$ cat config.mk
export PLATFORM = ihp-sg13g2
export DESIGN_NAME = func_sweep_ctrl
export DESIGN_NICKNAME = d
export VERILOG_FILES = /design/src/rtl/func_sweep_ctrl.sv
export SDC_FILE = /design/constraint.sdc
export NUM_CORES = 1
export LEC_CHECK = 0
export BUFFER_PORTS_ARGS = -buffer_cell sg13g2_buf_2
export CORE_MARGIN = 20
export CORE_UTILIZATION = 60
export DETAILED_ROUTE_END_ITERATION = 6
export PLACE_DENSITY = 0.86
export RECOVER_POWER = 25
export SLEW_MARGIN = 10
export SYNTH_ARGS = -nofsm -noshare
export SYNTH_HDL_FRONTEND = slang
export SYNTH_SLANG_ARGS = --single-unit
$ cat constraint.sdc
create_clock -name clk -period 3.3 [get_ports clk]
set_input_delay 0.33 -clock clk [delete_from_list [all_inputs] [get_ports clk]]
set_output_delay 0.33 -clock clk [all_outputs]
set_load 0.03 [all_outputs]
$ cat src/rtl/func_sweep_ctrl.sv
// func_sweep_ctrl: sweeps all 8 minterms of a 3-input function, captures Y into a truth table and compares it to a golden mask
module func_sweep_ctrl #(
    parameter int SETTLE = 1
) (
    input  logic       clk,
    input  logic       rst_n,
    input  logic       start,
    input  logic       abort,
    input  logic [7:0] expected,
    input  logic       y_in,
    output logic       A,
    output logic       B,
    output logic       C,
    output logic       busy,
    output logic       done,
    output logic [7:0] mask,
    output logic       match,
    output logic [2:0] fail_idx
);
    typedef enum logic [1:0] {IDLE, APPLY, FINISH} state_t;
    state_t     state;
    logic [2:0] idx;
    logic [3:0] cnt;
    logic [7:0] next_mask;
    logic [7:0] diff;
    logic [2:0] first_diff;
    // Compare against the mask including the bit captured on this edge
    always_comb begin
        next_mask = mask;
        next_mask[idx] = y_in;
        diff = next_mask ^ expected;
        first_diff = 3'd0;
        for (int i = 7; i >= 0; i--)
            first_diff = diff[i] ? 3'(i) : first_diff;
    end
    always_ff @(posedge clk or negedge rst_n) begin
        if (!rst_n) begin
            state     <= IDLE;
            idx       <= 3'd0;
            cnt       <= 4'd0;
            mask      <= 8'd0;
            {A, B, C} <= 3'd0;
            busy      <= 1'b0;
            done      <= 1'b0;
            match     <= 1'b0;
            fail_idx  <= 3'd0;
        end else begin
            case (state)
                IDLE: begin
                    done <= 1'b0;
                    if (start) begin
                        mask      <= 8'd0;
                        match     <= 1'b0;
                        fail_idx  <= 3'd0;
                        idx       <= 3'd0;
                        cnt       <= 4'd0;
                        busy      <= 1'b1;
                        {A, B, C} <= 3'd0;
                        state     <= APPLY;
                    end
                end
                APPLY: begin
                    if (abort) begin
                        state     <= IDLE;
                        busy      <= 1'b0;
                        {A, B, C} <= 3'd0;
                        match     <= 1'b0;
                    end else if (cnt != 4'(SETTLE)) begin
                        cnt <= cnt + 4'd1;
                    end else begin
                        mask <= next_mask;
                        cnt  <= 4'd0;
                        if (idx == 3'd7) begin
                            state     <= FINISH;
                            busy      <= 1'b0;
                            done      <= 1'b1;
                            {A, B, C} <= 3'd0;
                            match     <= (diff == 8'd0);
                            fail_idx  <= first_diff;
                        end else begin
                            idx       <= idx + 3'd1;
                            {A, B, C} <= idx + 3'd1;
                        end
                    end
                end
                FINISH: begin
                    done  <= 1'b0;
                    state <= IDLE;
                end
                default: state <= IDLE;
            endcase
        end
    end
endmodule

==> results of run 1 <==
[worst reg2reg max path, stage by stage (launching register included)]
cell	delay (ps)
dfrbpq_1	270
buf_1	180
inv_1	110
nor3_1	210
mux2_1	230
xor2_1	130
or4_1	220
o21ai_1	80
[cell usage in the layout (no fill, tap or decap)]
cell type  instances
nor4_1             2
or4_1              1
nand3b_1           3
xnor2_1            5
nor3_1             4
dfrbpq_1          26
a221oi_1           1
nor2_2             1
nor2b_2            1
and2_1             5
a21o_1             6
inv_1             11
or2_1              2
nand3_1            4
nand4_1            2
nor2b_1            9
nand2b_1          10
buf_2             33
nand2_1           12
a21oi_2            1
xor2_1             3
a21oi_1           10
nor2_1             8
buf_1              9
mux2_1            11
and4_1             1
o21ai_1           27
a22oi_1            2
[metal layers]
| layer | up-vias | part of all wire | track usage |
|---|---|---|---|
| Metal1 | 691 | - | - |
| Metal2 | 577 | 0.55 | 0.1681 |
| Metal3 | 46 | 0.41 | 0.09391 |
| Metal4 | 0 | 0.040 | 0 |
| Metal5 | - | 0 | 0 |
[stage by stage]
stage | setup WS [ps] | utilization | instances
finish | 1753 | 0.7097 | 210
global route | 1683 | 0.7097 | 210
CTS | 1808 | 0.7101 | 210
detailed placement | 1829 | 0.6971 | 203
global placement | 1882 | 0.6971 | 203
floorplan | 2133 | - | 171
[how the worst min path moves through the flow]
stage | startpoint | to | slack (ps) | cells past startpoint
after floorplan | state[1] | state[0] | 260 | 1
after global placement | fail_idx[2] | fail_idx[2] | 270 | 2
after detailed placement | fail_idx[1] | fail_idx[1] | 280 | 2
after CTS | fail_idx[1] | fail_idx[1] | 300 | 2
after global routing | start | state[0] | 310 | 3
final | fail_idx[2] | fail_idx[2] | 290 | 2
[cell type report]
class                      instances  area share
clock buffer                       5     0.01480
multi-input combinational        131      0.4458
sequential                        26      0.4156
clock inverter                     2    0.003552
timing repair buffer              37      0.1042
inverter                           9     0.01599
[power by group]
group	switching [mW]	internal, mW	total [mW]
clock	0.0646	0.0324	0.0970
combinational	0.151	0.111	0.261
sequential	0.0321	0.490	0.522
[kinds of logic after synthesis]
group,count (synthesis),share of synthesized area
xor+xnor,8,0.04227
mux,11,0.07266
compound gates,47,0.1684
flops,26,0.4637
simple gates,65,0.2140
buf+inv,14,0.03897
[state kept, by name, summed over array words and instances (netlist names)]
register,cells
A,1
B,1
match,1
mask,8
C,1
busy,1
idx,3
cnt,4
fail_idx,3
state,2
done,1
==> results.json, run 1 <==
{
  "status": "complete, no violations",
  "diodes": 0,
  "start_kind": "flip-flop",
  "crit_slowest_cell": "dfrbpq_1",
  "cp-end-kind": "flip-flop",
  "nWellTaps": 0,
  "wl_um": 5045,
  "relSlewSlack": 0.8625,
  "dr.pass1.iters": 4,
  "required_ps": 3380,
  "path_class": "reg2reg",
  "area_growth_pct": 11.56,
  "cp_max_fo": 8,
  "synth.top_cell.area_share": 0.4637,
  "cp_top_family": "simple AND/OR/NAND/NOR gates",
  "dieArea_um2": 11590,
  "cts_setup_buffers": 0,
  "multi_input_area_um2": 1366,
  "vias_per_cell": 6.257,
  "finalCritPeriodShare": 0.4688,
  "wl_metal2_um": 2756,
  "leakage_nw": 97.07,
  "wl_per_cell_um": 24.02,
  "dr_wl_metal4_um": 202,
  "max_freq_mhz": 646.4,
  "grt_pass1_wl_um": 7963,
  "crit_path_end": "fail_idx[2]",
  "cts_hold_buf": 0,
  "cts.clk_slew.worst_paths_ps": 70,
  "p_per_area_nw_per_um2": 287.3,
  "fin_setup_tns_ps": 0,
  "syn_inst": 171,
  "start_util": 0.6361,
  "hold_class": "reg2reg",
  "ir_worst_vdd_mv": 3.109,
  "die_h_um": 107.7,
  "slew_viol_final": 0,
  "nNetsFinal": 223,
  "n_fill_cell": 197,
  "htreeDepth": 2,
  "r2r-end": "fail_idx[2]",
  "hpwl_um": 4118,
  "path_depth": 7,
  "core_area_um2": 4318,
  "cp_cell_sequence": "buf_1 -> inv_1 -> nor3_1 -> mux2_1 -> xor2_1 -> or4_1 -> o21ai_1",
  "drive_gt1_frac": 0.1714,
  "register_area_um2": 1274,
  "ios": 30,
  "hold_violations": 0,
  "synth_area_leader_cell": "dfrbpq_1",
  "synth.most_common_cell": "o21ai_1",
  "antenna_found_initial": 0,
  "cts_tree": "done",
  "drc": 0,
  "metal3_length_um": 2086,
  "synth_nets": 184,
  "synthesis.area_um2": 2747,
  "r2r_start": "idx[0]",
  "ff2ff_setup_slack_ps": 1750,
  "synthTopCellsByArea": "dfrbpq_1, o21ai_1, mux2_1, a21oi_1, nand2b_1",
  "maxCapViolCount": 0,
  "vias": 1314,
  "setup_viol": 0,
  "clock_path_buffers": 2,
  "cp.buffers_inverters": 2,
  "cts-resized-gates": 0,
  "synthFlopType": "dfrbpq_1",
  "slowest_delay_ps": 270,
  "cts_sinks": 26,
  "startpoint": "idx[0]",
  "ys_ff_latch": 26,
  "place_area_um2": 3010,
  "grt_pass1_vias": 1294,
  "synth_seq_area_share": 0.4637,
  "finalPower_mw": 0.8805,
  "syn_avg_cell_area_um2": 16.06,
  "clockRootBuffer": "buf_2",
  "arrival_ps": 1630,
  "grtUsageTotal": 0.06314,
  "ant_nets": 0,
  "hold_ws_ps": 294.2,
  "yosys_warnings": 1,
  "drtIter0Drc": 91,
  "numCtsBuffers": 5,
  "rows": 17,
  "place_congestion": 0.4859,
  "io_buffers": 29,
  "die_x_um": 107.7,
  "drv_fanout": 0,
  "worstMarginPinSlew_ps": 344.7,
  "period_minus_slack_ps": 1547,
  "worstSkewPairLatency_ps": 210,
  "worst_clock_skew_ps": 10.19,
  "r2r_cells": 7,
  "grt.overflow.total": 0,
  "synth.distinct_cells": 28,
  "synth_commonest_cells": "o21ai_1, dfrbpq_1, nand2_1, mux2_1",
  "grt_start_max_net_pins": 9,
  "rsz0062_at_grt": "no",
  "fin_area_um2": 3065
}
Note: power is estimated with default switching activity, not from simulation.
==> run 2: changes to the inputs <==
--- a/config.mk
+++ b/config.mk
@@ -7,9 +7,9 @@
 export LEC_CHECK = 0
 export BUFFER_PORTS_ARGS = -buffer_cell sg13g2_buf_2
 export CORE_MARGIN = 20
-export CORE_UTILIZATION = 60
+export CORE_UTILIZATION = 56
 export DETAILED_ROUTE_END_ITERATION = 6
-export PLACE_DENSITY = 0.86
+export PLACE_DENSITY = 0.81
 export RECOVER_POWER = 25
 export SLEW_MARGIN = 10
 export SYNTH_ARGS = -nofsm -noshare
==> constraint.sdc (replaced) <==
create_clock -name clk -period 1.5 [get_ports clk]
set_input_delay 0.15 -clock clk [delete_from_list [all_inputs] [get_ports clk]]
set_output_delay 0.15 -clock clk [all_outputs]
set_load 0.03 [all_outputs]
==> run 2 against run 1 <==
Compared with the run above:
- die area up 4.5%
- setup slack got worse by 1600 ps
- via count rose by 2.2%
- highest routed layer is now Metal5
- sequential power grew 120%
- sequential share of layout area fell by 0.75 points
- largest power group unchanged
- final area up 1.8%
- largest cell class unchanged
- wire length about the same
- maximum frequency grew 14%
- register-to-register slack worse by 1600 ps
- first-iteration DRC count down 32%
==> results.json, run 2 (synthesis gave the netlist of run 1 again) <==
{
  "ant_nets": 0,
  "cp_max_fo": 8,
  "p_clk_frac": 0.139,
  "fin_setup_tns_ps": 0,
  "hold_class": "in2reg",
  "rsz0062_at_grt": "no",
  "grt.overflow.total": 0,
  "switching_share": 0.2747,
  "setup_viol": 0,
  "die_h_um": 110.0,
  "required_ps": 1570,
  "crit_slowest_cell": "dfrbpq_1",
  "drv_fanout": 0,
  "cp_top_family": "simple AND/OR/NAND/NOR gates",
  "core_area_um2": 4473,
  "slew_viol_final": 0,
  "post-route-util": 0.6978,
  "maxCapViolCount": 0,
  "fin_ws_ps": 141.7,
  "grt_pass1_wl_um": 8280,
  "die_x_um": 110.0,
  "relSlewSlack": 0.8768,
  "antenna_found_initial": 0,
  "area_growth_pct": 13.61,
  "nNetsFinal": 227,
  "grt_start_max_net_pins": 9,
  "cp_cell_sequence": "inv_1 -> nor3_1 -> mux2_1 -> xor2_1 -> or4_1 -> o21ai_1",
  "clock_path_buffers": 2,
  "dp_slack_ps": 192.3,
  "hold_violations": 0,
  "cts_tree": "done",
  "finalPower_mw": 2.015,
  "dieArea_um2": 12110,
  "clockRootBuffer": "buf_4",
  "vias": 1343,
  "start_util": 0.6142,
  "p_per_area_nw_per_um2": 645.8,
  "diodes": 0,
  "placed_cells": 207,
  "path_class": "reg2reg",
  "grt_pass1_vias": 1375,
  "start_kind": "flip-flop",
  "power.internal_mw": 1.462,
  "fin_cells": 214,
  "dr.pass1.iters": 4,
  "numCtsBuffers": 5,
  "top_regs": "mask (8), cnt (4)",
  "nWellTaps": 0,
  "worstSkewPairLatency_ps": 200,
  "status": "complete, no violations",
  "largest_register_ffs": 8,
  "place_congestion": 0.4925,
  "htreeDepth": 2,
  "cts-resized-gates": 0,
  "grtUsageTotal": 0.06035,
  "cts.clk_slew.worst_paths_ps": 50,
  "io_buffers": 29,
  "n_fill_cell": 216,
  "cp-end-kind": "flip-flop",
  "finalCritPeriodShare": 0.9055,
  "cts_hold_buf": 0,
  "worst_clock_skew_ps": 4.985,
  "period_minus_slack_ps": 1358,
  "drtIter0Drc": 62,
  "hpwl_um": 4069,
  "wl_um": 5040,
  "max_freq_mhz": 736.2,
  "ios": 30,
  "worstMarginPinSlew_ps": 308.8,
  "leakage_nw": 101.5,
  "rows": 17,
  "cp.buffers_inverters": 1,
  "layout_commonest_cell": "buf_2",
  "p_seq_frac": 0.574,
  "drc": 0,
  "cts_sinks": 26,
  "arrival_ps": 1420,
  "drive_gt1_frac": 0.1682,
  "final_cell_mix": "buf_2, o21ai_1, dfrbpq_1",
  "combinationalPowerShare": 0.287,
  "wl_per_cell_um": 23.55,
  "largest-register": "mask",
  "slowest_delay_ps": 260,
  "vias_per_cell": 6.276,
  "cts_setup_buffers": 0,
  "p_switching_mw": 0.5536,
  "ir_worst_vdd_mv": 4.275
}
## run 2: metrics by stage
stage | hold slack, ps | instance area [um^2]
2_1_floorplan | 247.0 | 2747
3_3_place_gp | 271.9 | 3039
3_5_place_dp | 278.8 | 3039
4_1_cts | 159.3 | 3123
5_1_grt | 172.0 | 3121
6_report | 164.4 | 3121
## run 2: cell type report
type / count / area (um^2) / area share
inverter: 9 / 48.99 / 0.01570
timing repair buffer: 41 / 348.4 / 0.1116
clock buffer: 5 / 72.58 / 0.02326
multi-input combinational: 131 / 1366 / 0.4378
sequential: 26 / 1274 / 0.4081
clock inverter: 2 / 10.89 / 0.003488
## run 2: routing by layer
metal / share of wire / vias to the layer above / global-route usage / routed length, um
Metal5: 0.0036 / - / 0 / 18
Metal4: 0.036 / 4 / 0 / 181
Metal3: 0.43 / 41 / 0.09247 / 2148
Metal2: 0.53 / 597 / 0.1571 / 2691
Metal1: - / 701 / - / -
## run 2: path summary, 6_finish.rpt
check	start	endpoint	slack [ps]	cells past startpoint
setup / recovery	idx[0]	fail_idx[2]	140	6
hold / removal	start	state[0]	160	3
setup reg to reg	idx[0]	fail_idx[2]	140	6
hold reg to reg	fail_idx[1]	fail_idx[1]	290	2
max in group asynchronous	rst_n	cnt[3]	960	2
min in group asynchronous	rst_n	mask[0]	240	1
## run 2: worst min-delay path, delay by kind of cell
family	cells	cell delay [ps]
buffers and inverters	1	70
AOI/OAI and AO/OA	1	60
and+or+nand+nor	1	50
## run 2: power by group through the flow
stage	registers (mW)	clock network (mW)	logic, mW
after detailed placement	1.17	0	0.574
after global routing	1.17	0.306	0.637
after floorplan	1.19	0	0.407
after CTS	1.15	0.285	0.576
final	1.16	0.280	0.578
after global placement	1.16	0	0.559
==> run 3: changes to the inputs <==
--- a/config.mk
+++ b/config.mk
@@ -7,9 +7,9 @@
 export LEC_CHECK = 0
 export BUFFER_PORTS_ARGS = -buffer_cell sg13g2_buf_2
 export CORE_MARGIN = 20
-export CORE_UTILIZATION = 56
+export CORE_UTILIZATION = 50
 export DETAILED_ROUTE_END_ITERATION = 6
-export PLACE_DENSITY = 0.81
+export PLACE_DENSITY = 0.77
 export RECOVER_POWER = 25
 export SLEW_MARGIN = 10
 export SYNTH_ARGS = -nofsm -noshare
==> constraint.sdc (replaced) <==
create_clock -name clk -period 1.1 [get_ports clk]
set_input_delay 0.11 -clock clk [delete_from_list [all_inputs] [get_ports clk]]
set_output_delay 0.11 -clock clk [all_outputs]
set_load 0.03 [all_outputs]
==> run 3 against run 2 <==
Compared with the run above:
- via count increased by 12%
- sequential share of layout area fell by 3.3 points
- setup slack worse by 230 ps
- maximum frequency up 15%
- core utilization fell by 1.9 points
- power rose by 46%
- sequential cell count stayed put
- sequential power up 36%
- clock power grew 39%
- final cell count grew 14%
- critical endpoint unchanged
- the run now ends with setup timing unresolved
- register-to-register slack worse by 230 ps
==> results.json, run 3 (synthesis gave the netlist of run 1 again) <==
{
  "status": "complete, but fails checks",
  "violations": "setup timing",
  "worstSkewPairLatency_ps": 200,
  "ios": 30,
  "finalCritPeriodShare": 1.076,
  "cp-end-kind": "flip-flop",
  "start_util": 0.5462,
  "max_freq_mhz": 844.6,
  "largest-register": "mask",
  "maxCapViolCount": 0,
  "n_fill_cell": 260,
  "path_class": "reg2reg",
  "layout_commonest_cell": "buf_1",
  "top_regs": "mask (8), cnt (4)",
  "setup_viol": 5,
  "place_area_um2": 3222,
  "arrival_ps": 1260,
  "p_per_area_nw_per_um2": 859.5,
  "register_area_um2": 1281,
  "clock_path_buffers": 2,
  "worst_clock_skew_ps": 5.536,
  "rows": 18,
  "vias": 1504,
  "nWellTaps": 0,
  "crit_path_end": "fail_idx[2]",
  "nNetsFinal": 255,
  "die_h_um": 114.1,
  "wl_per_cell_um": 23.95,
  "r2r_start": "idx[0]",
  "drtIter0Drc": 91,
  "required_ps": 1170,
  "dieArea_um2": 13020,
  "area_growth_pct": 24.31,
  "relSlewSlack": 0.9098,
  "numCtsBuffers": 5,
  "final_cell_mix": "buf_1, buf_2, o21ai_1",
  "core_area_um2": 5030,
  "drive_gt1_frac": 0.2346,
  "cts_tree": "done",
  "htreeDepth": 2,
  "start_kind": "flip-flop",
  "hold_violations": 0,
  "r2r_cells": 6,
  "fin_ws_ps": -83.95,
  "leakage_nw": 117.8,
  "cp_max_fo": 8,
  "diodes": 0,
  "fin_area_um2": 3415,
  "hold_class": "in2reg",
  "cts.clk_slew.worst_paths_ps": 50,
  "dp_slack_ps": -50.48,
  "hpwl_um": 4628,
  "cts_sinks": 26,
  "ff2ff_setup_slack_ps": -80,
  "antenna_found_initial": 0,
  "grtUsageTotal": 0.06364,
  "period_minus_slack_ps": 1184,
  "wl_um": 5819,
  "clockRootBuffer": "buf_4",
  "ir_worst_vdd_mv": 9.057,
  "io_buffers": 29,
  "largest_register_ffs": 8,
  "rsz0062_at_grt": "yes",
  "grt_pass1_vias": 1532,
  "multi_input_area_um2": 1430,
  "finalPower_mw": 2.935,
  "startpoint": "idx[0]",
  "grt_start_max_net_pins": 9,
  "dr.pass1.iters": 4,
  "worstMarginPinSlew_ps": 226.1,
  "drv_fanout": 0,
  "fin_setup_tns_ps": -297.6,
  "grt.overflow.total": 0,
  "r2r-end": "fail_idx[2]",
  "slew_viol_final": 0,
  "post-route-util": 0.6789,
  "vias_per_cell": 6.189,
  "place_congestion": 0.4817,
  "die_x_um": 114.1,
  "grt_pass1_wl_um": 9072,
  "drc": 0,
  "ant_nets": 0
}
## run 3: timing repair
action,in CTS,in global routing
pin swaps,1,14
endpoints found under the setup margin,5,20
gates resized for setup,3,12
hold buffers,0,0
setup buffers,1,5
## run 3: stage by stage
step / hold slack [ps] / cells
2_1_floorplan: 207.0 / 171
3_3_place_gp: 275.0 / 229
3_5_place_dp: 277.2 / 229
4_1_cts: 115.5 / 238
5_1_grt: 123.0 / 243
6_report: 125.2 / 243
## run 3: where the power goes
part	switching (mW)	internal [mW]
sequential	0.0929	1.49
combinational	0.522	0.442
clock	0.205	0.184
total	0.820	2.12
## run 3: worst max-delay path, stage by stage, from the launching register on
cell	delay [ps]
dfrbpq_2	240
nand3_1	140
buf_1	190
nor2_2	100
nand2_1	60
or4_1	230
o21ai_1	100
## run 3: layout make-up
cell class                      instances  share of cell area
Multi-Input combinational cell        131              0.4187
Sequential cell                        26              0.3751
Timing Repair Buffer                   69              0.1647
Clock buffer                            6             0.02338
Inverter                                9             0.01488
Clock inverter                          2            0.003188
## run 3: worst min path at each step
stage / start / to / cells after the start
2_1_floorplan: rst_n / A / 0
3_3_place_gp: fail_idx[1] / fail_idx[1] / 2
3_5_place_dp: fail_idx[1] / fail_idx[1] / 2
4_1_cts: start / state[0] / 3
5_1_grt: start / state[0] / 3
6_report: start / state[0] / 3
## run 3: per-layer routing
layer   vias to the layer above  wire length, um  global-route usage
Metal1                      761                -                   -
Metal5                        -               24                   0
Metal3                       73             2392             0.09568
Metal4                        2              427            0.003755
Metal2                      668             2974              0.1641
